This run uses the IHP SG13G2 PDK with a modified .lib file. The gates' delay, capacitance and power values were changed, so the results differ from those of the original IHP SG13G2. The other PDK files (.lef, .gds, wire RC) are unchanged.

==> src/rtl/lif_step_scheduler.sv <==
// lif_step_scheduler
//   Time-multiplexed controller for N_NEURONS leaky integrate-and-fire
//   neurons sharing one update datapath. A step request walks every neuron
//   once (one neuron per cycle): leak, integrate programmed current with
//   saturation, threshold/fire, then publish the spike vector with a
//   one-cycle done pulse.
//
// Ports
//   clk, rst_n      clock (rising edge), asynchronous active-low reset
//   step_in         request one timestep (accepted in IDLE or DONE)
//   wr_en/wr_addr/wr_data   write input-current register cur[wr_addr]
//   threshold       firing threshold, latched at step acceptance
//   leak_shift      leak shift, latched at step acceptance
//   mem_sel/mem_out combinational membrane readout
//   busy            high while neurons are being updated
//   done            one-cycle pulse when a step completes
//   spikes          spike vector of the last completed step
//   step_count      completed-step counter (wraps)
module lif_step_scheduler #(
    parameter int unsigned N_NEURONS = 4,
    parameter int unsigned WIDTH     = 8,
    localparam int unsigned AW       = $clog2(N_NEURONS)
) (
    input  logic                 clk,
    input  logic                 rst_n,
    input  logic                 step_in,
    input  logic                 wr_en,
    input  logic [AW-1:0]        wr_addr,
    input  logic [WIDTH-1:0]     wr_data,
    input  logic [WIDTH-1:0]     threshold,
    input  logic [2:0]           leak_shift,
    input  logic [AW-1:0]        mem_sel,
    output logic [WIDTH-1:0]     mem_out,
    output logic                 busy,
    output logic                 done,
    output logic [N_NEURONS-1:0] spikes,
    output logic [7:0]           step_count
);

    typedef enum logic [1:0] {
        S_IDLE,
        S_UPDATE,
        S_DONE
    } state_t;

    state_t state_q, state_d;

    logic [WIDTH-1:0]     mem_q [N_NEURONS];
    logic [WIDTH-1:0]     mem_d [N_NEURONS];
    logic [WIDTH-1:0]     cur_q [N_NEURONS];
    logic [WIDTH-1:0]     cur_d [N_NEURONS];
    logic [AW-1:0]        idx_q, idx_d;
    logic [WIDTH-1:0]     thr_q, thr_d;
    logic [2:0]           sh_q, sh_d;
    logic [N_NEURONS-1:0] acc_q, acc_d;
    logic [N_NEURONS-1:0] spikes_q, spikes_d;
    logic [7:0]           cnt_q, cnt_d;

    logic                 accept;
    logic                 last;

    // Shared neuron datapath
    logic [WIDTH-1:0]     cur_mem;
    logic [WIDTH-1:0]     decayed;
    logic [WIDTH:0]       sum;
    logic [WIDTH-1:0]     sat_sum;
    logic                 fire;

    assign last = (idx_q == AW'(N_NEURONS - 1));

    // ------------------------------------------------------------------
    // FSM: state register
    // ------------------------------------------------------------------
    always_ff @(posedge clk or negedge rst_n) begin
        if (!rst_n) begin
            state_q <= S_IDLE;
        end else begin
            state_q <= state_d;
        end
    end

    // ------------------------------------------------------------------
    // FSM: next-state logic
    // ------------------------------------------------------------------
    always_comb begin
        state_d = state_q;
        unique case (state_q)
            S_IDLE:   if (step_in) state_d = S_UPDATE;
            S_UPDATE: if (last)    state_d = S_DONE;
            S_DONE:   state_d = step_in ? S_UPDATE : S_IDLE;
            default:  state_d = S_IDLE;
        endcase
    end

    // ------------------------------------------------------------------
    // FSM: outputs
    // ------------------------------------------------------------------
    always_comb begin
        busy   = (state_q == S_UPDATE);
        done   = (state_q == S_DONE);
        // step_in during UPDATE is dropped, not queued
        accept = step_in && (state_q != S_UPDATE);
    end

    // ------------------------------------------------------------------
    // Neuron update for the neuron at idx_q
    // ------------------------------------------------------------------
    always_comb begin
        cur_mem = mem_q[idx_q];
        // With sh_q == 0 the shift is a no-op, so decayed collapses to 0.
        decayed = cur_mem - (cur_mem >> sh_q);
        sum     = {1'b0, decayed} + {1'b0, cur_q[idx_q]};
        sat_sum = sum[WIDTH] ? '1 : sum[WIDTH-1:0];
        fire    = (sat_sum >= thr_q);
    end

    // ------------------------------------------------------------------
    // Datapath next-state
    // ------------------------------------------------------------------
    always_comb begin
        mem_d    = mem_q;
        cur_d    = cur_q;
        idx_d    = idx_q;
        thr_d    = thr_q;
        sh_d     = sh_q;
        acc_d    = acc_q;
        spikes_d = spikes_q;
        cnt_d    = cnt_q;

        // The update reads cur_q, so a write landing on the neuron being
        // updated at the same edge only takes effect next step.
        if (wr_en) begin
            cur_d[wr_addr] = wr_data;
        end

        if (accept) begin
            idx_d = '0;
            thr_d = threshold;
            sh_d  = leak_shift;
            acc_d = '0;
        end else if (state_q == S_UPDATE) begin
            mem_d[idx_q] = fire ? '0 : sat_sum;
            acc_d[idx_q] = fire;
            if (last) begin
                // Publish including the bit computed this cycle.
                spikes_d = acc_d;
                cnt_d    = cnt_q + 8'd1;
            end else begin
                idx_d = idx_q + AW'(1);
            end
        end
    end

    always_ff @(posedge clk or negedge rst_n) begin
        if (!rst_n) begin
            mem_q    <= '{default: '0};
            cur_q    <= '{default: '0};
            idx_q    <= '0;
            thr_q    <= '0;
            sh_q     <= '0;
            acc_q    <= '0;
            spikes_q <= '0;
            cnt_q    <= '0;
        end else begin
            mem_q    <= mem_d;
            cur_q    <= cur_d;
            idx_q    <= idx_d;
            thr_q    <= thr_d;
            sh_q     <= sh_d;
            acc_q    <= acc_d;
            spikes_q <= spikes_d;
            cnt_q    <= cnt_d;
        end
    end

    assign mem_out    = mem_q[mem_sel];
    assign spikes     = spikes_q;
    assign step_count = cnt_q;

endmodule

==> config.mk <==
export PLATFORM = ihp-sg13g2
export DESIGN_NAME = lif_step_scheduler
export DESIGN_NICKNAME = d
export VERILOG_FILES = /design/src/rtl/lif_step_scheduler.sv
export SDC_FILE = /design/constraint.sdc
export NUM_CORES = 1
export LEC_CHECK = 0
export ABC_AREA = 1
export BUFFER_PORTS_ARGS = -buffer_cell sg13g2_buf_2
export CELL_PAD_IN_SITES_DETAIL_PLACEMENT = 1
export CELL_PAD_IN_SITES_GLOBAL_PLACEMENT = 1
export CORE_MARGIN = 22
export CORE_UTILIZATION = 32
export CTS_BUF_LIST = sg13g2_buf_4 sg13g2_buf_8 sg13g2_buf_16
export CTS_CLUSTER_SIZE = 5
export DETAILED_ROUTE_END_ITERATION = 10
export LIB_FILES = /design/modified/sg13g2_stdcell_typ_1p20V_25C.lib
export MAX_ROUTING_LAYER = Metal4
export PLACE_DENSITY = 0.72
export SLEW_MARGIN = 20
export SYNTH_ARGS = -nofsm -noshare
export SYNTH_HDL_FRONTEND = slang
export SYNTH_SLANG_ARGS = --single-unit
==> constraint.sdc <==
create_clock -name clk -period 1.65 [get_ports clk]
set_input_delay 0.2475 -clock clk [delete_from_list [all_inputs] [get_ports clk]]
set_output_delay 0.2475 -clock clk [all_outputs]
set_load 0.05 [all_outputs]
==> ihp-sg13g2_excerpts/config.mk <==
# From ihp-sg13g2/config.mk (excerpt)
# The design's config.mk overrides what is set with ?=.
export DONT_USE_CELLS += \
sg13g2_lgcp_1 \
sg13g2_sighold \
sg13g2_slgcp_1 \
sg13g2_dfrbp_2
export CORE_MARGIN ?= 17.5
export PLACE_DENSITY ?= 0.65
export MIN_ROUTING_LAYER    ?= Metal2
export MAX_ROUTING_LAYER    ?= Metal5
==> ihp-sg13g2_excerpts/tech.lef <==
# From ihp-sg13g2/lef/sg13g2_tech.lef (excerpt)
LAYER Metal1
  TYPE ROUTING ;
  DIRECTION HORIZONTAL ;
  PITCH 0.42 ;
  WIDTH 0.16 ;
END Metal1
LAYER Metal2
  TYPE ROUTING ;
  DIRECTION VERTICAL ;
  PITCH 0.48 ;
  WIDTH 0.20 ;
END Metal2
LAYER Metal3
  TYPE ROUTING ;
  DIRECTION HORIZONTAL ;
  PITCH 0.42 ;
  WIDTH 0.20 ;
END Metal3
LAYER Metal4
  TYPE ROUTING ;
  DIRECTION VERTICAL ;
  PITCH 0.48 ;
  WIDTH 0.20 ;
END Metal4
LAYER Metal5
  TYPE ROUTING ;
  DIRECTION HORIZONTAL ;
  PITCH 0.42 ;
  WIDTH 0.20 ;
END Metal5
# From ihp-sg13g2/lef/sg13g2_stdcell.lef (excerpt)
SITE CoreSite
  CLASS CORE ;
  SIZE 0.48 BY 3.78 ;
END CoreSite
==> ihp-sg13g2_excerpts/setRC.tcl <==
# From ihp-sg13g2/setRC.tcl (excerpt)
# kohm/um and pF/um, for estimates until the routed wires are extracted.
set_layer_rc -layer Metal2 -resistance 2.53519E-03 -capacitance 1.69121E-04
set_layer_rc -layer Metal3 -resistance 1.54329E-03 -capacitance 1.82832E-04
set_layer_rc -layer Metal4 -resistance 6.31424E-04 -capacitance 1.66454E-04
set_layer_rc -layer Metal5 -resistance 6.84051E-04 -capacitance 8.57431E-05
set_wire_rc -signal -resistance 2.07259E-03 -capacitance 1.73072E-04
set_wire_rc -clock -resistance 2.48603E-03 -capacitance 1.44812E-04
==> ihp-sg13g2_excerpts/modified/cells.lib <==
/* modified .lib (not the original values) */
/* Excerpt of the modified library that the flow read. Cells: for some kinds of gate, the type with
   the most instances after synthesis (run 1). It also covers part of the worst setup path after
   synthesis (run 1). Some of that path's arcs have their delay table, with only the index points
   near the path's slews and loads. Of an arc's conditions, only those that set its delay on the
   path are kept. The other tables are samples, cut to their first index points. Everything else is
   left out. */
/* /design/modified/sg13g2_stdcell_typ_1p20V_25C.lib (modified) */
library (sg13g2_stdcell_typ_1p20V_25C) {
  delay_model : table_lookup;
  capacitive_load_unit (1,pf);
  leakage_power_unit : "1pW";
  time_unit : "1ns";
  voltage_unit : "1V";
  nom_voltage : 1.2;
  power_lut_template (POWER_7x7ds1) {
    variable_1 : input_transition_time;
    variable_2 : total_output_net_capacitance;
  }
  lu_table_template (TIMING_DELAY_7x7ds1) {
    variable_1 : input_net_transition;
    variable_2 : total_output_net_capacitance;
  }
  power_lut_template (passive_POWER_7x1ds1) {
    variable_1 : input_transition_time;
  }
  cell (sg13g2_a21o_1) {
    area : 12.7008;
    cell_leakage_power : 94.9776;
    pin (X) {
      direction : "output";
      function : "((A1*A2)+B1)";
      timing () {
        related_pin : "A1";
        timing_sense : positive_unate;
        timing_type : combinational;
        cell_rise (TIMING_DELAY_7x7ds1) {
          index_1 ("0.0186, 0.0966");
          index_2 ("0.001, 0.0234");
          values ( \
            "0.0815764, 0.152975", \
            "0.117809, 0.189334" \
          );
        }
      }
    }
    pin (A1) {
      direction : "input";
      capacitance : 0.00282628;
      rise_capacitance : 0.00281838;
      fall_capacitance : 0.0028342;
    }
    pin (A2) {
      direction : "input";
      capacitance : 0.00291963;
      rise_capacitance : 0.00296545;
      fall_capacitance : 0.00287381;
    }
    pin (B1) {
      direction : "input";
      capacitance : 0.0027369;
      rise_capacitance : 0.0028038;
      fall_capacitance : 0.00267;
    }
  }
  cell (sg13g2_and2_1) {
    area : 9.072;
    cell_leakage_power : 60.5484;
    pin (X) {
      direction : "output";
      function : "(A*B)";
      timing () {
        related_pin : "A";
        timing_sense : positive_unate;
        timing_type : combinational;
        cell_rise (TIMING_DELAY_7x7ds1) {
          index_1 ("0.0186, 0.0966");
          index_2 ("0.001, 0.0234");
          values ( \
            "0.052375, 0.106715", \
            "0.0778049, 0.132914" \
          );
        }
      }
    }
    pin (A) {
      direction : "input";
      capacitance : 0.00264426;
      rise_capacitance : 0.00264614;
      fall_capacitance : 0.00264237;
    }
    pin (B) {
      direction : "input";
      capacitance : 0.00263756;
      rise_capacitance : 0.00269308;
      fall_capacitance : 0.00258205;
    }
  }
  cell (sg13g2_buf_1) {
    area : 7.2576;
    cell_leakage_power : 46.3331;
    pin (X) {
      direction : "output";
      function : "A";
    }
    pin (A) {
      direction : "input";
      capacitance : 0.00174281;
      rise_capacitance : 0.0017654;
      fall_capacitance : 0.00172022;
    }
  }
  cell (sg13g2_buf_16) {
    area : 45.36;
    pin (X) {
      direction : "output";
      function : "A";
      timing () {
        related_pin : "A";
        timing_sense : positive_unate;
        timing_type : combinational;
        cell_fall (TIMING_DELAY_7x7ds1) {
          index_1 ("0.0186, 0.0966, 0.174");
          index_2 ("0.001, 0.3744, 0.624");
          values ( \
            "0.0542857, 0.111422, 0.142168", \
            "0.086135, 0.144384, 0.175055", \
            "0.107282, 0.167286, 0.198061" \
          );
        }
      }
    }
    pin (A) {
      direction : "input";
      capacitance : 0.0131284;
      rise_capacitance : 0.0133486;
      fall_capacitance : 0.0129083;
    }
  }
  cell (sg13g2_dfrbpq_1) {
    area : 48.9888;
    cell_leakage_power : 260.363;
    pin (Q) {
      direction : "output";
      function : "IQ";
      timing () {
        related_pin : "CLK";
        timing_sense : non_unate;
        timing_type : rising_edge;
        cell_fall (TIMING_DELAY_7x7ds1) {
          index_1 ("0.0186, 0.0966, 0.174");
          index_2 ("0.001, 0.0234, 0.039");
          values ( \
            "0.106457, 0.144291, 0.168174", \
            "0.132407, 0.170329, 0.194306", \
            "0.149852, 0.187754, 0.211705" \
          );
        }
      }
    }
    pin (CLK) {
      direction : "input";
      capacitance : 0.0026312;
      rise_capacitance : 0.00282088;
      fall_capacitance : 0.00240989;
      internal_power () {
        rise_power (passive_POWER_7x1ds1) {
          index_1 ("0.0186, 0.0966");
          values ( \
            "0.00950025, 0.00916803" \
          );
        }
      }
    }
    pin (D) {
      direction : "input";
      capacitance : 0.00134864;
      rise_capacitance : 0.00133905;
      fall_capacitance : 0.00135823;
    }
    pin (RESET_B) {
      direction : "input";
      capacitance : 0.00483233;
      rise_capacitance : 0.00484176;
      fall_capacitance : 0.00482446;
    }
    ff (IQ,IQN) {
      clear : "RESET_B'";
      clocked_on : "CLK";
      next_state : "D";
    }
  }
  cell (sg13g2_inv_1) {
    area : 5.4432;
    cell_leakage_power : 31.5016;
    pin (Y) {
      direction : "output";
      function : "!(A)";
    }
    pin (A) {
      direction : "input";
      capacitance : 0.00209324;
      rise_capacitance : 0.00213102;
      fall_capacitance : 0.00205547;
    }
  }
  cell (sg13g2_inv_4) {
    area : 10.8864;
    pin (Y) {
      direction : "output";
      function : "!(A)";
      timing () {
        related_pin : "A";
        timing_sense : negative_unate;
        timing_type : combinational;
        cell_rise (TIMING_DELAY_7x7ds1) {
          index_1 ("0.0186, 0.0966");
          index_2 ("0.001, 0.0936");
          values ( \
            "0.0143706, 0.0725923", \
            "0.0267168, 0.109069" \
          );
        }
      }
    }
    pin (A) {
      direction : "input";
      capacitance : 0.0081914;
      rise_capacitance : 0.00833828;
      fall_capacitance : 0.00804445;
    }
  }
  cell (sg13g2_mux2_1) {
    area : 18.144;
    cell_leakage_power : 98.5356;
    pin (X) {
      direction : "output";
      function : "(!S*A0)+(S*A1)";
      timing () {
        related_pin : "A0";
        timing_sense : positive_unate;
        timing_type : combinational;
        cell_rise (TIMING_DELAY_7x7ds1) {
          index_1 ("0.0186, 0.0966");
          index_2 ("0.001, 0.0234, 0.039");
          values ( \
            "0.0676534, 0.128128, 0.16614", \
            "0.0980647, 0.158824, 0.196918" \
          );
        }
      }
    }
    pin (A0) {
      direction : "input";
      capacitance : 0.00219663;
      rise_capacitance : 0.00223018;
      fall_capacitance : 0.00216308;
    }
    pin (A1) {
      direction : "input";
      capacitance : 0.00227884;
      rise_capacitance : 0.00231225;
      fall_capacitance : 0.00224543;
    }
    pin (S) {
      direction : "input";
      capacitance : 0.00398974;
      rise_capacitance : 0.00402631;
      fall_capacitance : 0.00395318;
    }
  }
  cell (sg13g2_nand2_1) {
    area : 7.2576;
    cell_leakage_power : 46.31;
    pin (Y) {
      direction : "output";
      function : "!(A*B)";
      internal_power () {
        related_pin : "B";
        rise_power (POWER_7x7ds1) {
          index_1 ("0.0186, 0.0966");
          index_2 ("0.001, 0.0234");
          values ( \
            "0.00149616, 0.00160932", \
            "0.00137915, 0.00150491" \
          );
        }
      }
    }
    pin (A) {
      direction : "input";
      capacitance : 0.00210673;
      rise_capacitance : 0.00213718;
      fall_capacitance : 0.00207628;
    }
    pin (B) {
      direction : "input";
      capacitance : 0.00217403;
      rise_capacitance : 0.0022601;
      fall_capacitance : 0.00208795;
    }
  }
  cell (sg13g2_nand2_2) {
    area : 10.8864;
    pin (Y) {
      direction : "output";
      function : "!(A*B)";
      timing () {
        related_pin : "A";
        timing_sense : negative_unate;
        timing_type : combinational;
        cell_fall (TIMING_DELAY_7x7ds1) {
          index_1 ("0.0186, 0.0966");
          index_2 ("0.001, 0.0468");
          values ( \
            "0.0188761, 0.0873712", \
            "0.0330917, 0.115522" \
          );
        }
      }
    }
    pin (A) {
      direction : "input";
      capacitance : 0.00408188;
      rise_capacitance : 0.00414948;
      fall_capacitance : 0.00401429;
    }
    pin (B) {
      direction : "input";
      capacitance : 0.00417058;
      rise_capacitance : 0.00434519;
      fall_capacitance : 0.00399598;
    }
  }
  cell (sg13g2_nor2_1) {
    area : 7.2576;
    cell_leakage_power : 64.6803;
    pin (Y) {
      direction : "output";
      function : "!(A+B)";
      timing () {
        related_pin : "A";
        timing_sense : negative_unate;
        timing_type : combinational;
        cell_rise (TIMING_DELAY_7x7ds1) {
          index_1 ("0.0186, 0.0966");
          index_2 ("0.001, 0.0234, 0.039");
          values ( \
            "0.0419479, 0.172917, 0.262696", \
            "0.0656106, 0.20404, 0.294121" \
          );
        }
      }
    }
    pin (A) {
      direction : "input";
      capacitance : 0.00331434;
      rise_capacitance : 0.00328328;
      fall_capacitance : 0.00334541;
    }
    pin (B) {
      direction : "input";
      capacitance : 0.00318178;
      rise_capacitance : 0.00326212;
      fall_capacitance : 0.00310142;
    }
  }
  cell (sg13g2_o21ai_1) {
    area : 9.072;
    cell_leakage_power : 101.312;
    pin (Y) {
      direction : "output";
      function : "!((A1+A2)*B1)";
      timing () {
        related_pin : "B1";
        timing_sense : negative_unate;
        timing_type : combinational;
        when : "(!A1 * A2)";
        cell_fall (TIMING_DELAY_7x7ds1) {
          index_1 ("0.0186, 0.0966");
          index_2 ("0.001, 0.0234");
          values ( \
            "0.0320591, 0.131692", \
            "0.0538846, 0.17315" \
          );
        }
      }
      internal_power () {
        related_pin : "B1";
        rise_power (POWER_7x7ds1) {
          index_1 ("0.0186, 0.0966");
          index_2 ("0.001, 0.0234, 0.039");
          values ( \
            "0.00160531, 0.00209212, 0.00208489", \
            "0.00145993, 0.00186839, 0.00190533" \
          );
        }
      }
    }
    pin (A1) {
      direction : "input";
      capacitance : 0.00320297;
      rise_capacitance : 0.00329097;
      fall_capacitance : 0.00311497;
    }
    pin (A2) {
      direction : "input";
      capacitance : 0.00317357;
      rise_capacitance : 0.00335116;
      fall_capacitance : 0.00299598;
    }
    pin (B1) {
      direction : "input";
      capacitance : 0.00304915;
      rise_capacitance : 0.00313464;
      fall_capacitance : 0.00296366;
    }
  }
  cell (sg13g2_or2_1) {
    area : 9.072;
    cell_leakage_power : 49.4048;
    pin (X) {
      direction : "output";
      function : "(A+B)";
      timing () {
        related_pin : "A";
        timing_sense : positive_unate;
        timing_type : combinational;
        cell_rise (TIMING_DELAY_7x7ds1) {
          index_1 ("0.0186, 0.0966, 0.174");
          index_2 ("0.001, 0.0234");
          values ( \
            "0.0648217, 0.140692", \
            "0.10756, 0.184032", \
            "0.135122, 0.212594" \
          );
        }
      }
    }
    pin (A) {
      direction : "input";
      capacitance : 0.00192563;
      rise_capacitance : 0.00191825;
      fall_capacitance : 0.00193299;
    }
    pin (B) {
      direction : "input";
      capacitance : 0.00179175;
      rise_capacitance : 0.00183219;
      fall_capacitance : 0.00175131;
    }
  }
  cell (sg13g2_xnor2_1) {
    area : 14.5152;
    cell_leakage_power : 81.8021;
    pin (Y) {
      direction : "output";
      function : "!(A^B)";
      timing () {
        related_pin : "A";
        timing_sense : non_unate;
        timing_type : combinational;
        cell_rise (TIMING_DELAY_7x7ds1) {
          index_1 ("0.0186, 0.0966");
          index_2 ("0.001, 0.0234, 0.039");
          values ( \
            "0.0516763, 0.177094, 0.26253", \
            "0.0778409, 0.207654, 0.293435" \
          );
        }
      }
    }
    pin (A) {
      direction : "input";
      capacitance : 0.0053407;
      rise_capacitance : 0.00537223;
      fall_capacitance : 0.00530917;
    }
    pin (B) {
      direction : "input";
      capacitance : 0.00483389;
      rise_capacitance : 0.00485413;
      fall_capacitance : 0.00481366;
    }
  }
}
(results with the modified .lib)
### Word-level counts from Yosys, hierarchy flattened

Cells that the tools add are included.

* bitwise logic cells: 4
* muxes and demuxes: 29
* equal/unequal tests: 7
* reduce and logical (&&, ||, !) cells: 10
* order comparisons: 8
* $add $sub $neg: 4
* shifts and indexed selects: 1

Operators by type and width (number)
* 8-bit 2-to-1 mux: 10
* 32-bit bitwise mux: 2
* 8-bit binary-select mux with 2-bit select: 3
* 8-bit demux with 2-bit select: 2
* 2-bit 2-to-1 mux: 5
* 8-bit by 8-bit adder with 9-bit output: 1
* 3-bit >= comparator (second input constant): 3
* 2-bit inverter with 3-bit output: 3
* 8-bit by 1-bit adder with 8-bit output (second input constant): 1
* 8-bit >= comparator: 1
* 4-bit 2-to-1 mux: 2
* 8-bit by 3-bit >> shifter with 8-bit output: 1
* 8-bit subtractor: 1
* 3-bit by 1-bit less-than comparator with 1-bit output (second input constant): 2
* 2-bit case mux with 3 select lines: 1
* 2-bit AND reduction: 3
* 4-bit bitwise mux: 1
* 2-bit equality test (second input constant): 2
* 1-bit logical AND: 4
* 2-bit by 1-bit inequality test with 1-bit output (second input constant): 2
* 2-bit inequality test (second input constant): 2
* 2-bit by 3-bit less-than comparator with 1-bit output (second input constant): 1
* 3-bit AND reduction: 1
* 2-bit by 1-bit adder with 2-bit output (second input constant): 1
* 7 further kinds: 8

* input bits: 27
* flip-flop bits (word level): 95

### Depth between registers and ports, before layout

Gate-level depths: netlist (run 1).

* depth in word-level cells: 12
* mapped depth: 47

### Worst setup path before layout (run 1)

No wires, ideal clock.

* kind: reg-to-reg
* start: register idx_q[1]
* end: register mem_q[21] in the netlist's numbering
* buffers on the path: 4
* arrival time: 1.545 ns
* slack: 0.027 ns
* setup time: 0.078 ns
* required time: 1.572 ns
* cell stages (with the launch flop): 41
* cell sequence: dfrbpq_1 -> buf_16 -> inv_8 -> nand2_2 -> buf_8 -> inv_8 -> nand2_2 -> nand2_1 -> inv_2 -> nand2_1 -> nand2_2 -> inv_1 -> nand2_1 -> nand2_1 -> nand2_2 -> xor2_1 -> inv_1 -> nand3_1 -> (+5 left out) -> nand2_2 -> nand2_1 -> nand2_2 -> nand2_2 -> nand3_1 -> nand2_2 -> buf_8 -> o21ai_1 -> o21ai_1 -> inv_1 -> nand2_2 -> nand2_2 -> nand2_2 -> buf_8 -> nand2_2 -> inv_4 -> nand2_1 -> nand2_2

* longest elaborated chain between the ends: 11

RTL lines
* start, declared: RTL line 52 `logic [AW-1:0] idx_q, idx_d;`
* start signal, assigned: RTL line 167 `idx_q <= idx_d;`
* 2-bit inverter with 3-bit output *: RTL line 109, 112, 142
* 8-bit binary-select mux with 2-bit select: RTL line 109 `cur_mem = mem_q[idx_q];`
* 8-bit 2-to-1 mux (implied by the code) (2 in series): RTL line 109
* 8-bit by 3-bit >> shifter with 8-bit output: RTL line 111 `decayed = cur_mem - (cur_mem >> sh_q);`
* 8-bit subtractor: RTL line 111
* 8-bit by 8-bit adder with 9-bit output: RTL line 112 `sum = {1'b0, decayed} + {1'b0, cur_q[idx_q]};`
* 8-bit 2-to-1 mux: RTL line 113 `sat_sum = sum[WIDTH] ? '1 : sum[WIDTH-1:0];`
* 8-bit >= comparator: RTL line 114 `fire = (sat_sum >= thr_q);`
* 8-bit 2-to-1 mux: RTL line 142 `mem_d[idx_q] = fire ? '0 : sat_sum;`
* 32-bit bitwise mux *: RTL line 142
* end signal, assigned: RTL line 165 `mem_q <= mem_d;`
* end, declared: RTL line 48 `logic [WIDTH-1:0] mem_q [N_NEURONS];`

Every way passes the cells marked *; elsewhere a longest branch is shown, timed or not. The select of a mux whose other input is x is not followed.
A chain may end at the register's enable or synchronous reset.

### Worst setup path in the final report (run 1)

* start: register idx_q[0]
* end: register mem_q[28] in the netlist's numbering

The elaborated chain is that of the path after synthesis.

### The excerpt's cells in the synthesized netlist (run 1)

Instances and area
* nand2_1: number 242, area 1756.3 um2
* dfrbpq_1: number 94, area 4604.9 um2
* inv_1: number 89, area 484.4 um2
* o21ai_1: number 85, area 771.1 um2
* nand2_2: number 62, area 675.0 um2
* buf_1: number 15, area 108.9 um2
* nor2_1: number 14, area 101.6 um2
* mux2_1: number 11, area 199.6 um2
* xnor2_1: number 11, area 159.7 um2
* inv_4: number 7, area 76.2 um2
* buf_16: number 4, area 181.4 um2
* a21o_1: number 2, area 25.4 um2
* and2_1: number 2, area 18.1 um2
* or2_1: number 1, area 9.1 um2
* types not in the excerpt (14): number 154, area 1567.6 um2
* all cells: number 793, area 10739.4 um2

### Worst setup path after synthesis (run 1), arc by arc

No wires, ideal clock.

* kind: reg-to-reg
* launch clock arrival: 0.0000 ns

Arcs
* dfrbpq_1: pins CLK->Q, transitions rise->fall, slew at the input 0.0000 ns, fanout 1, output load 0.0129 pF, arc delay 0.1204 ns
* buf_16: pins A->X, transitions fall->fall, slew at the input 0.0336 ns, fanout 10, output load 0.0444 pF, arc delay 0.0671 ns
* inv_8: pins A->Y, transitions fall->rise, slew at the input 0.0213 ns, fanout 5, output load 0.0239 pF, arc delay 0.0218 ns
* nand2_2: pins A->Y, transitions rise->fall, slew at the input 0.0175 ns, fanout 1, output load 0.0065 pF, arc delay 0.0269 ns
* buf_8: pins A->X, transitions fall->fall, slew at the input 0.0216 ns, fanout 10, output load 0.0451 pF, arc delay 0.0688 ns
* inv_8: pins A->Y, transitions fall->rise, slew at the input 0.0278 ns, fanout 4, output load 0.0107 pF, arc delay 0.0186 ns
* nand2_2: pins A->Y, transitions rise->fall, slew at the input 0.0130 ns, fanout 1, output load 0.0021 pF, arc delay 0.0194 ns
* nand2_1: pins A->Y, transitions fall->rise, slew at the input 0.0140 ns, fanout 1, output load 0.0042 pF, arc delay 0.0208 ns
* inv_2: pins A->Y, transitions rise->fall, slew at the input 0.0208 ns, fanout 2, output load 0.0042 pF, arc delay 0.0186 ns
* nand2_1: pins B->Y, transitions fall->rise, slew at the input 0.0115 ns, fanout 3, output load 0.0094 pF, arc delay 0.0323 ns
* nand2_2: pins A->Y, transitions rise->fall, slew at the input 0.0339 ns, fanout 2, output load 0.0041 pF, arc delay 0.0265 ns
* inv_1: pins A->Y, transitions fall->rise, slew at the input 0.0222 ns, fanout 1, output load 0.0021 pF, arc delay 0.0213 ns
* (+17 left out)
* buf_8: pins A->X, transitions rise->rise, slew at the input 0.0295 ns, fanout 10, output load 0.0223 pF, arc delay 0.0598 ns
* o21ai_1: pins B1->Y, transitions rise->fall, slew at the input 0.0216 ns, fanout 3, output load 0.0091 pF, arc delay 0.0691 ns
* o21ai_1: pins A2->Y, transitions fall->rise, slew at the input 0.0757 ns, fanout 1, output load 0.0021 pF, arc delay 0.0926 ns
* inv_1: pins A->Y, transitions rise->fall, slew at the input 0.0698 ns, fanout 1, output load 0.0040 pF, arc delay 0.0362 ns
* nand2_2: pins B->Y, transitions fall->rise, slew at the input 0.0246 ns, fanout 1, output load 0.0042 pF, arc delay 0.0211 ns
* nand2_2: pins A->Y, transitions rise->fall, slew at the input 0.0156 ns, fanout 1, output load 0.0040 pF, arc delay 0.0228 ns
* nand2_2: pins A->Y, transitions fall->rise, slew at the input 0.0169 ns, fanout 3, output load 0.0110 pF, arc delay 0.0234 ns
* buf_8: pins A->X, transitions rise->rise, slew at the input 0.0249 ns, fanout 10, output load 0.0334 pF, arc delay 0.0616 ns
* nand2_2: pins A->Y, transitions rise->fall, slew at the input 0.0260 ns, fanout 1, output load 0.0080 pF, arc delay 0.0310 ns
* inv_4: pins A->Y, transitions fall->rise, slew at the input 0.0334 ns, fanout 4, output load 0.0086 pF, arc delay 0.0218 ns
* nand2_1: pins A->Y, transitions rise->fall, slew at the input 0.0165 ns, fanout 1, output load 0.0040 pF, arc delay 0.0286 ns
* nand2_2: pins A->Y, transitions fall->rise, slew at the input 0.0304 ns, fanout 1, output load 0.0013 pF, arc delay 0.0162 ns

* arrival time: 1.5450 ns
* required time: 1.5718 ns
* slack: 0.0268 ns

(results with the modified .lib)
==> results.py, run 1 <==
metrics = {
    "worst_setup_path": {
        "critPathCaptureType": "flip-flop",
        "critPathKind": "flip-flop to flip-flop",
        "crit_buf_inv": 7,
        "r2r_start": "idx_q[0]",
        "r2r_end": "mem_q[28]",
        "start_kind": "flip-flop",
        "crit_fanout": 8,
        "cp_common_cell": "nand2_2",
        "worstSetupPathDepth": 43,
        "slowest_stage": "dfrbpq_2",
        "startpoint": "idx_q[0]",
        "crit_arrival_ns": 2.06,
        "reg2reg_slack_ns": -0.25,
        "worstSetupEndpoint": "mem_q[28]",
        "max_stage_delay_ns": 0.17,
        "reg2reg_depth": 43,
        "cp_data_required_time_ns": 1.80,
        "crit_family": "simple AND/OR/NAND/NOR gates",
    },
    "die": {
        "die_w_um": 227.2,
        "core-area_um2": 33180,
        "num_rows": 48,
        "die-area_um2": 51620,
        "ioPinCount": 49,
        "fp.dieH_um": 227.2,
        "tap_cells": 0,
        "start_util_pct": 32.37,
    },
    "sta": {
        "fmax_mhz": 525.1,
        "slew_viol_final": 0,
        "hold_viol": 0,
        "fin_crit_sh_pct": 115.4,
        "clock_skew_ns": 0.008635,
        "setup_violations": 36,
        "max_slew_margin_pct": 91.02,
        "worstMarginPinSlew_ns": 0.2252,
        "fanout_violations": 1,
        "setup_tns_ns": -8.717,
        "holdWs_ns": 0.1777,
        "grt_setup_unrepaired": "true",
        "layout_setup_ws_ns": -0.2544,
        "fin_crit_ns": 1.904,
    },
    "placed_design": {
        "gp_congestion": 0.5950,
        "port_buffers": 48,
        "dp_hpwl_mm": 20.43,
        "placed_cells": 983,
    },
    "global_routing": {
        "grt_pass1_wl_mm": 39.86,
        "track_usage_pct": 9.267,
        "antenna_found_initial": 0,
        "grt_max_degree": 17,
        "grt_pass1_vias": 6013,
        "overflow": 0,
    },
    "synthesis": {
        "netlist_top_cells_area": "dfrbpq_1, nand2_1, nand3_1",
        "postSynthNetCount": 820,
        "syn_inst": 793,
        "synth-seq-cells": 94,
        "yosysWarnings": 1,
        "yosys.area.top_type_share_pct": 42.88,
        "avgSynthCellArea_um2": 13.54,
        "yosysSeqAreaShare_pct": 42.88,
        "ys_types": 28,
        "netlist_area_um2": 10740,
        "yosysTopAreaCell": "dfrbpq_1",
    },
    "clock_network": {
        "worstSkewPairLatency_ns": 0.23,
        "cts_root_buf": "buf_8",
        "cts_made_buffers": 17,
        "cts_sinks": 94,
        "clk_pin_slew_worst_paths_ns": 0.02,
        "clockBufferDepth": 2,
        "htreeDepth": 4,
        "cts_tree": "built",
    },
    "cells_and_area": {
        "fin_util_pct": 40.45,
        "drive_above_1_share_pct": 24.98,
        "antenna_cells": 0,
        "area_delta_synth_final_pct": 24.99,
        "nets": 1060,
        "instances_no_fill": 1033,
    },
    "detailed_routing": {
        "dr_total_vias": 5639,
        "wl_metal3_mm": 10.72,
        "drc": 0,
        "ant_nets": 0,
        "viasPerCell": 5.459,
        "dr.pass1.iters": 4,
        "wl_metal4_um": 516,
        "drt_wl_total_mm": 25.84,
        "wl_per_cell_um": 25.01,
        "drtIter0Drc": 208,
        "wl_metal2_mm": 14.61,
    },
    "worst_hold_path": {
        "min_path_cells": 2,
        "hold_path_class": "input port to flip-flop",
        "hp-start": "leak_shift[0]",
    },
    "outcome": {
        "violations": "fanout limit, setup timing",
        "outcome": "finished, violations left",
    },
    "flow_run": {
        "cap_violations": 0,
    },
}
==> layout by cell type (no fill, tap or decap), drive strengths merged <==
| master | n |
|---|---|
| a21o | 2 |
| a221oi | 1 |
| and2 | 2 |
| buf | 268 |
| dfrbpq | 94 |
| inv | 106 |
| mux2 | 11 |
| nand2 | 304 |
| nand2b | 15 |
| nand3 | 100 |
| nand3b | 3 |
| nand4 | 4 |
| nor2 | 21 |
| nor2b | 1 |
| o21ai | 85 |
| or2 | 1 |
| xnor2 | 11 |
| xor2 | 4 |
==> repair_timing <==
action,CTS,global route
setup buffers,12,20
hold buffers,0,0
gates resized for setup,37,65
pin swaps,19,16
endpoints found under the setup margin,36,36
==> worst min-delay path by stage <==
stage	to	slack (ns)
floorplan	acc_q[0]	0.18
global placement	acc_q[1]	0.19
detailed placement	acc_q[0]	0.19
CTS	sh_q[0]	0.16
global route	sh_q[0]	0.15
finish	sh_q[0]	0.18
==> metrics by stage <==
step / area, um2 / setup slack (ns)
floorplan: 10740 / 0.02683
global placement: 11980 / -0.1836
detailed placement: 11980 / -0.2862
CTS: 13000 / -0.2032
global route: 13420 / -0.4363
finish: 13420 / -0.2544
==> registers in the layout, indices dropped and copies added (netlist names) <==
name        cells
sh_q            3
acc_q           3
cur_q          32
thr_q           8
idx_q           2
step_count      8
mem_q          32
state_q         2
spikes          4
==> cell usage after synthesis <==
cell type,n
a21o_1,2
a221oi_1,1
and2_1,2
buf_1,15
buf_16,4
buf_2,2
buf_4,1
buf_8,6
dfrbpq_1,94
inv_1,89
inv_2,7
inv_4,7
inv_8,3
mux2_1,11
nand2_1,242
nand2_2,62
nand2b_1,14
nand2b_2,1
nand3_1,100
nand3b_1,3
nand4_1,4
nor2_1,14
nor2_2,7
nor2b_1,1
o21ai_1,85
or2_1,1
xnor2_1,11
xor2_1,4
==> kinds of logic (layout without fill, tap and decap cells) <==
kind of cell           after synthesis  after routing  share of synthesized area (%)
multiplexers                        11             11                          1.858
XOR/XNOR                            15             15                          2.027
AND/OR/NAND/NOR                    451            451                          35.16
AO/OA/AOI/OAI                       88             88                          7.552
flip-flops                          94             94                          42.88
buffers and inverters              134            374                          10.53
==> worst register-to-register path: cells and delay by family (launching register included) <==
family        cells  stage delay [ns]
flops             1             0.17
simple gates     36             1.28
buf+inv           7             0.39
==> cell type report <==
class,count,area (um2)
fillers,2473,19760
multi-input cells,565,5236
flip-flops and latches,94,4609
repair buffers,249,2110
clock buffers,19,778.4
inverters,106,689.5
==> per-layer routing <==
| layer | global-route usage, % | vias up | share of wire [%] |
|---|---|---|---|
| Metal5 | - | - | 0 |
| Metal4 | 0.1113 | 0 | 2.0 |
| Metal3 | 10.29 | 67 | 41 |
| Metal2 | 17.10 | 2519 | 57 |
| Metal1 | - | 3053 | - |
Power of run 1 is not shown: default switching activity piles up to over one toggle a cycle in this logic, so the estimate is an artifact.
==> inputs of run 2 (changes only) <==
CORE_UTILIZATION = 43   (was 32)
PLACE_DENSITY = 0.9   (was 0.72)
(results with the modified .lib)
==> results.py, run 2 (same netlist as run 1, synthesis figures left out) <==
metrics = {
    "outcome": {
        "outcome": "finished, violations left",
        "violations": "fanout limit, setup timing",
    },
    "sta": {
        "fmax_mhz": 460.0,
        "hold_viol": 0,
        "fin_crit_sh_pct": 131.8,
        "layout_setup_ws_ns": -0.5241,
        "fin_crit_ns": 2.174,
        "setup_violations": 36,
        "grt_setup_unrepaired": "true",
        "max_slew_margin_pct": 87.17,
        "slew_viol_final": 0,
        "fanout_violations": 1,
        "clock_skew_ns": 0.004328,
        "worstMarginPinSlew_ns": 0.3218,
    },
    "placed_design": {
        "port_buffers": 48,
        "gp_congestion": 0.6047,
        "dp_hpwl_mm": 19.71,
    },
    "clock_network": {
        "worstSkewPairLatency_ns": 0.23,
        "hold_buffers": 0,
        "cts_sinks": 94,
        "clk_pin_slew_worst_paths_ns": 0.02,
        "cts_root_buf": "buf_8",
        "clockBufferDepth": 2,
        "htreeDepth": 4,
        "cts_made_buffers": 17,
        "cts_tree": "built",
    },
    "global_routing": {
        "grt_pass1_wl_mm": 45.78,
        "antenna_found_initial": 0,
        "overflow": 0,
        "grt_pass1_vias": 6388,
        "track_usage_pct": 13.46,
        "grt_max_degree": 17,
    },
    "detailed_routing": {
        "viasPerCell": 6.563,
        "drt_wl_total_mm": 33.58,
        "drtIter0Drc": 596,
        "dr.pass1.iters": 5,
        "wl_per_cell_um": 33.12,
        "ant_nets": 0,
        "drc": 0,
        "dr_total_vias": 6655,
    },
    "worst_setup_path": {
        "max_stage_delay_ns": 0.17,
        "cp_data_required_time_ns": 1.80,
        "critPathKind": "flip-flop to flip-flop",
        "crit_family": "buffers and inverters",
        "crit_buf_inv": 11,
        "critPathCaptureType": "flip-flop",
        "crit_fanout": 7,
        "start_kind": "flip-flop",
        "slowest_stage": "dfrbpq_2",
        "cp_common_cell": "nand2_2",
        "crit_arrival_ns": 2.32,
    },
    "cells_and_area": {
        "reg_top3": "cur_q: 32 flops, mem_q: 32 flops",
        "final_common_cell": "nand2_1",
        "drive_above_1_share_pct": 26.04,
        "antenna_cells": 0,
        "fillers": 1778,
        "fin_util_pct": 54.40,
        "area_delta_synth_final_pct": 23.97,
        "nets": 1041,
        "mostFrequentLayoutCells": "nand2_1, buf_1, nand2_2, nand3_1, dfrbpq_1",
    },
    "die": {
        "ioPinCount": 49,
        "fp.dieH_um": 202.0,
        "die-area_um2": 40820,
        "start_util_pct": 43.88,
        "num_rows": 41,
        "tap_cells": 0,
        "core-area_um2": 24470,
        "die_w_um": 202.0,
    },
    "flow_run": {
        "cap_violations": 0,
    },
    "worst_hold_path": {
        "hold_path_class": "input port to flip-flop",
    },
}
==> run 2: cell count changes in the layout (fill, tap and decap cells not counted) <==
cell and change:
buf_1 -13, buf_2 -6, inv_1 -2, inv_2 +2, nand2_1 -10, nand2_2 +10
==> run 2: final timing paths <==
kind	startpoint	depth (start not counted)	to	slack, ns
min	threshold[2]	2	thr_q[2]	0.18
max in group asynchronous	rst_n	3	cur_q[14]	0.96
min reg2reg	cur_q[20]	2	cur_q[20]	0.20
max	idx_q[1]	33	mem_q[10]	-0.52
max reg2reg	idx_q[1]	33	mem_q[10]	-0.52
min in group asynchronous	rst_n	1	mem_q[23]	0.22
==> run 2: area by class of cell <==
cell class / instances / area, um2 / area share (%)
clock buffer: 19 / 778.4 / 5.846
inverter: 106 / 693.1 / 5.206
multi-input combinational: 565 / 5273 / 39.60
sequential: 94 / 4609 / 34.61
timing repair buffer: 230 / 1961 / 14.73
==> run 2: what timing repair did <==
action,4_1_cts,5_1_grt
endpoints found under the hold margin,0,0
setup buffers,22,18
pin swaps,36,22
resized for setup,73,36
endpoints found under the setup margin,36,36
==> run 2: routing by layer <==
metal   up-vias  global-route usage, %  routed length (um)
Metal5        -                      -                   0
Metal1     3025                      -                   -
Metal3      423                  13.06               12360
Metal4        0                  1.559                3479
Metal2     3207                  25.88               17740
==> run 2: through the flow <==
step           TNS [ns]  std cells  setup WS [ns]  instance area (um2)  hold WS [ns]
6_report         -18.06       1014        -0.5241                13310        0.1775
5_1_grt          -23.38       1014        -0.6719                13310        0.1453
4_1_cts          -6.332        996        -0.1986                13020        0.1608
3_5_place_dp     -8.768        955        -0.2700                11770        0.1924
3_3_place_gp     -6.578        955        -0.1984                11770        0.1878
2_1_floorplan         0        793        0.02683                10740        0.1779
Power of run 2 is left out for the same reason.
==> inputs of run 3 (changes only) <==
BUFFER_PORTS_ARGS = unset   (was -buffer_cell sg13g2_buf_2)
CORE_UTILIZATION = 45   (was 43)
DONT_BUFFER_PORTS = 1   (was unset)
GPL_TIMING_DRIVEN = 0   (was unset)
PLACE_DENSITY = 0.89   (was 0.9)
(results with the modified .lib)
==> results.py, run 3 (same netlist as run 1, synthesis figures left out) <==
metrics = {
    "detailed_routing": {
        "dr.pass1.iters": 4,
        "drt_wl_total_mm": 27.69,
        "drtIter0Drc": 434,
        "wl_per_cell_um": 30.90,
        "ant_nets": 0,
        "dr_total_vias": 5784,
        "viasPerCell": 6.455,
        "drc": 0,
    },
    "worst_setup_path": {
        "critPathKind": "flip-flop to flip-flop",
        "slowest_stage": "dfrbpq_2",
        "crit_fanout": 8,
        "crit_arrival_ns": 2.33,
        "r2r_start": "idx_q[1]",
        "critPathCaptureType": "flip-flop",
        "cp_data_required_time_ns": 1.79,
        "start_kind": "flip-flop",
        "max_stage_delay_ns": 0.14,
        "startpoint": "idx_q[1]",
        "cp_common_cell": "nand2_2",
    },
    "sta": {
        "clock_skew_ns": 0.01190,
        "fanout_violations": 1,
        "fin_crit_sh_pct": 132.8,
        "layout_setup_ws_ns": -0.5404,
        "fmax_mhz": 456.5,
        "grt_setup_unrepaired": "true",
        "holdWs_ns": 0.1061,
        "hold_viol": 0,
        "fin_crit_ns": 2.190,
        "slew_viol_final": 0,
        "worstMarginPinSlew_ns": 0.6538,
        "max_slew_margin_pct": 73.92,
        "setup_violations": 36,
    },
    "global_routing": {
        "grt_use_metal3_pct": 12.99,
        "grt_pass1_vias": 5779,
        "grt_max_degree": 95,
        "track_usage_pct": 12.65,
        "antenna_found_initial": 0,
        "top_usage_layer": "Metal2",
        "overflow": 0,
        "metal2_usage_pct": 24.35,
        "use_metal4_pct": 0.5215,
        "grt_pass1_wl_mm": 40.84,
    },
    "placed_design": {
        "port_buffers": 0,
        "dp_hpwl_mm": 18.69,
        "place_area_um2": 10990,
        "gp_congestion": 0.6117,
    },
    "clock_network": {
        "hold_buffers": 0,
        "htreeDepth": 4,
        "cts_root_buf": "buf_8",
        "cts_sinks": 94,
        "cts_tree": "built",
        "clockBufferDepth": 2,
        "worstSkewPairLatency_ns": 0.23,
        "cts_made_buffers": 17,
        "clk_pin_slew_worst_paths_ns": 0.02,
    },
    "die": {
        "die_w_um": 198.5,
        "die-area_um2": 39400,
        "fp.dieH_um": 198.5,
        "tap_cells": 0,
        "start_util_pct": 46.10,
        "ioPinCount": 49,
        "core-area_um2": 23300,
        "num_rows": 40,
    },
    "cells_and_area": {
        "nets": 923,
        "design_area_um2": 12700,
        "final_common_cell": "nand2_1",
        "fin_util_pct": 54.52,
        "mostFrequentLayoutCells": "nand2_1, nand2_2, nand3_1, dfrbpq_1, o21ai_1",
        "area_delta_synth_final_pct": 18.28,
        "antenna_cells": 0,
        "drive_above_1_share_pct": 23.77,
        "reg_top3": "cur_q: 32 flops, mem_q: 32 flops",
    },
    "worst_hold_path": {
        "hold_path_class": "input port to async pin",
    },
    "flow_run": {
        "cap_violations": 0,
    },
    "outcome": {
        "violations": "fanout limit, setup timing",
        "outcome": "finished, violations left",
    },
}
-- run 3: changes by cell type in the layout (fill, tap and decap cells not counted), sizes merged --
cell,delta
buf,-118
-- run 3: final timing paths --
kind                                  to  slack (ns)  cells after the start
worst max register to register  mem_q[6]       -0.54                     42
min in group clk                 sh_q[1]        0.12                      1
worst min register to register  acc_q[2]        0.20                      2
max in group asynchronous       thr_q[5]        1.50                      0
worst min-delay path            cur_q[7]        0.11                      0
worst max-delay path            mem_q[6]       -0.54                     42
-- run 3: cell type report --
cell class / count / area, um2
Fill cell: 1644 / 10590
Multi-Input combinational cell: 565 / 5255
Sequential cell: 94 / 4609
Timing Repair Buffer: 86 / 967.1
Clock buffer: 19 / 778.4
Inverter: 106 / 720.3
Buffer: 26 / 373.8
-- run 3: metal layers --
layer	share of wire (%)	vias up	wire (um)
Metal5	0	-	0
Metal2	54	2754	15000
Metal3	40	244	10970
Metal1	-	2786	-
Metal4	6.2	0	1719
-- run 3: stage by stage --
step                      cells  setup TNS (ns)  worst slack [ns]
after global placement      793          -11.51           -0.3322
after floorplan             793               0           0.02683
after CTS                   876          -13.47           -0.4153
after detailed placement    827          -38.69            -1.171
final                       896          -18.20           -0.5404
after global routing        896          -25.03           -0.7317
-- run 3: repair_timing --
action                                  CTS  global route
setup buffers                            32            20
pin swaps                                29            22
gates resized for setup                  92            35
endpoints found under the setup margin   38            38
-- run 3: worst max-delay path: cells and delay by family, from the launching register on --
kind | cells | cell delay (ns)
simple gates | 29 | 1.13
compound gates | 2 | 0.21
flops | 1 | 0.14
buf+inv | 11 | 0.62
Power of run 3 is left out for the same reason.
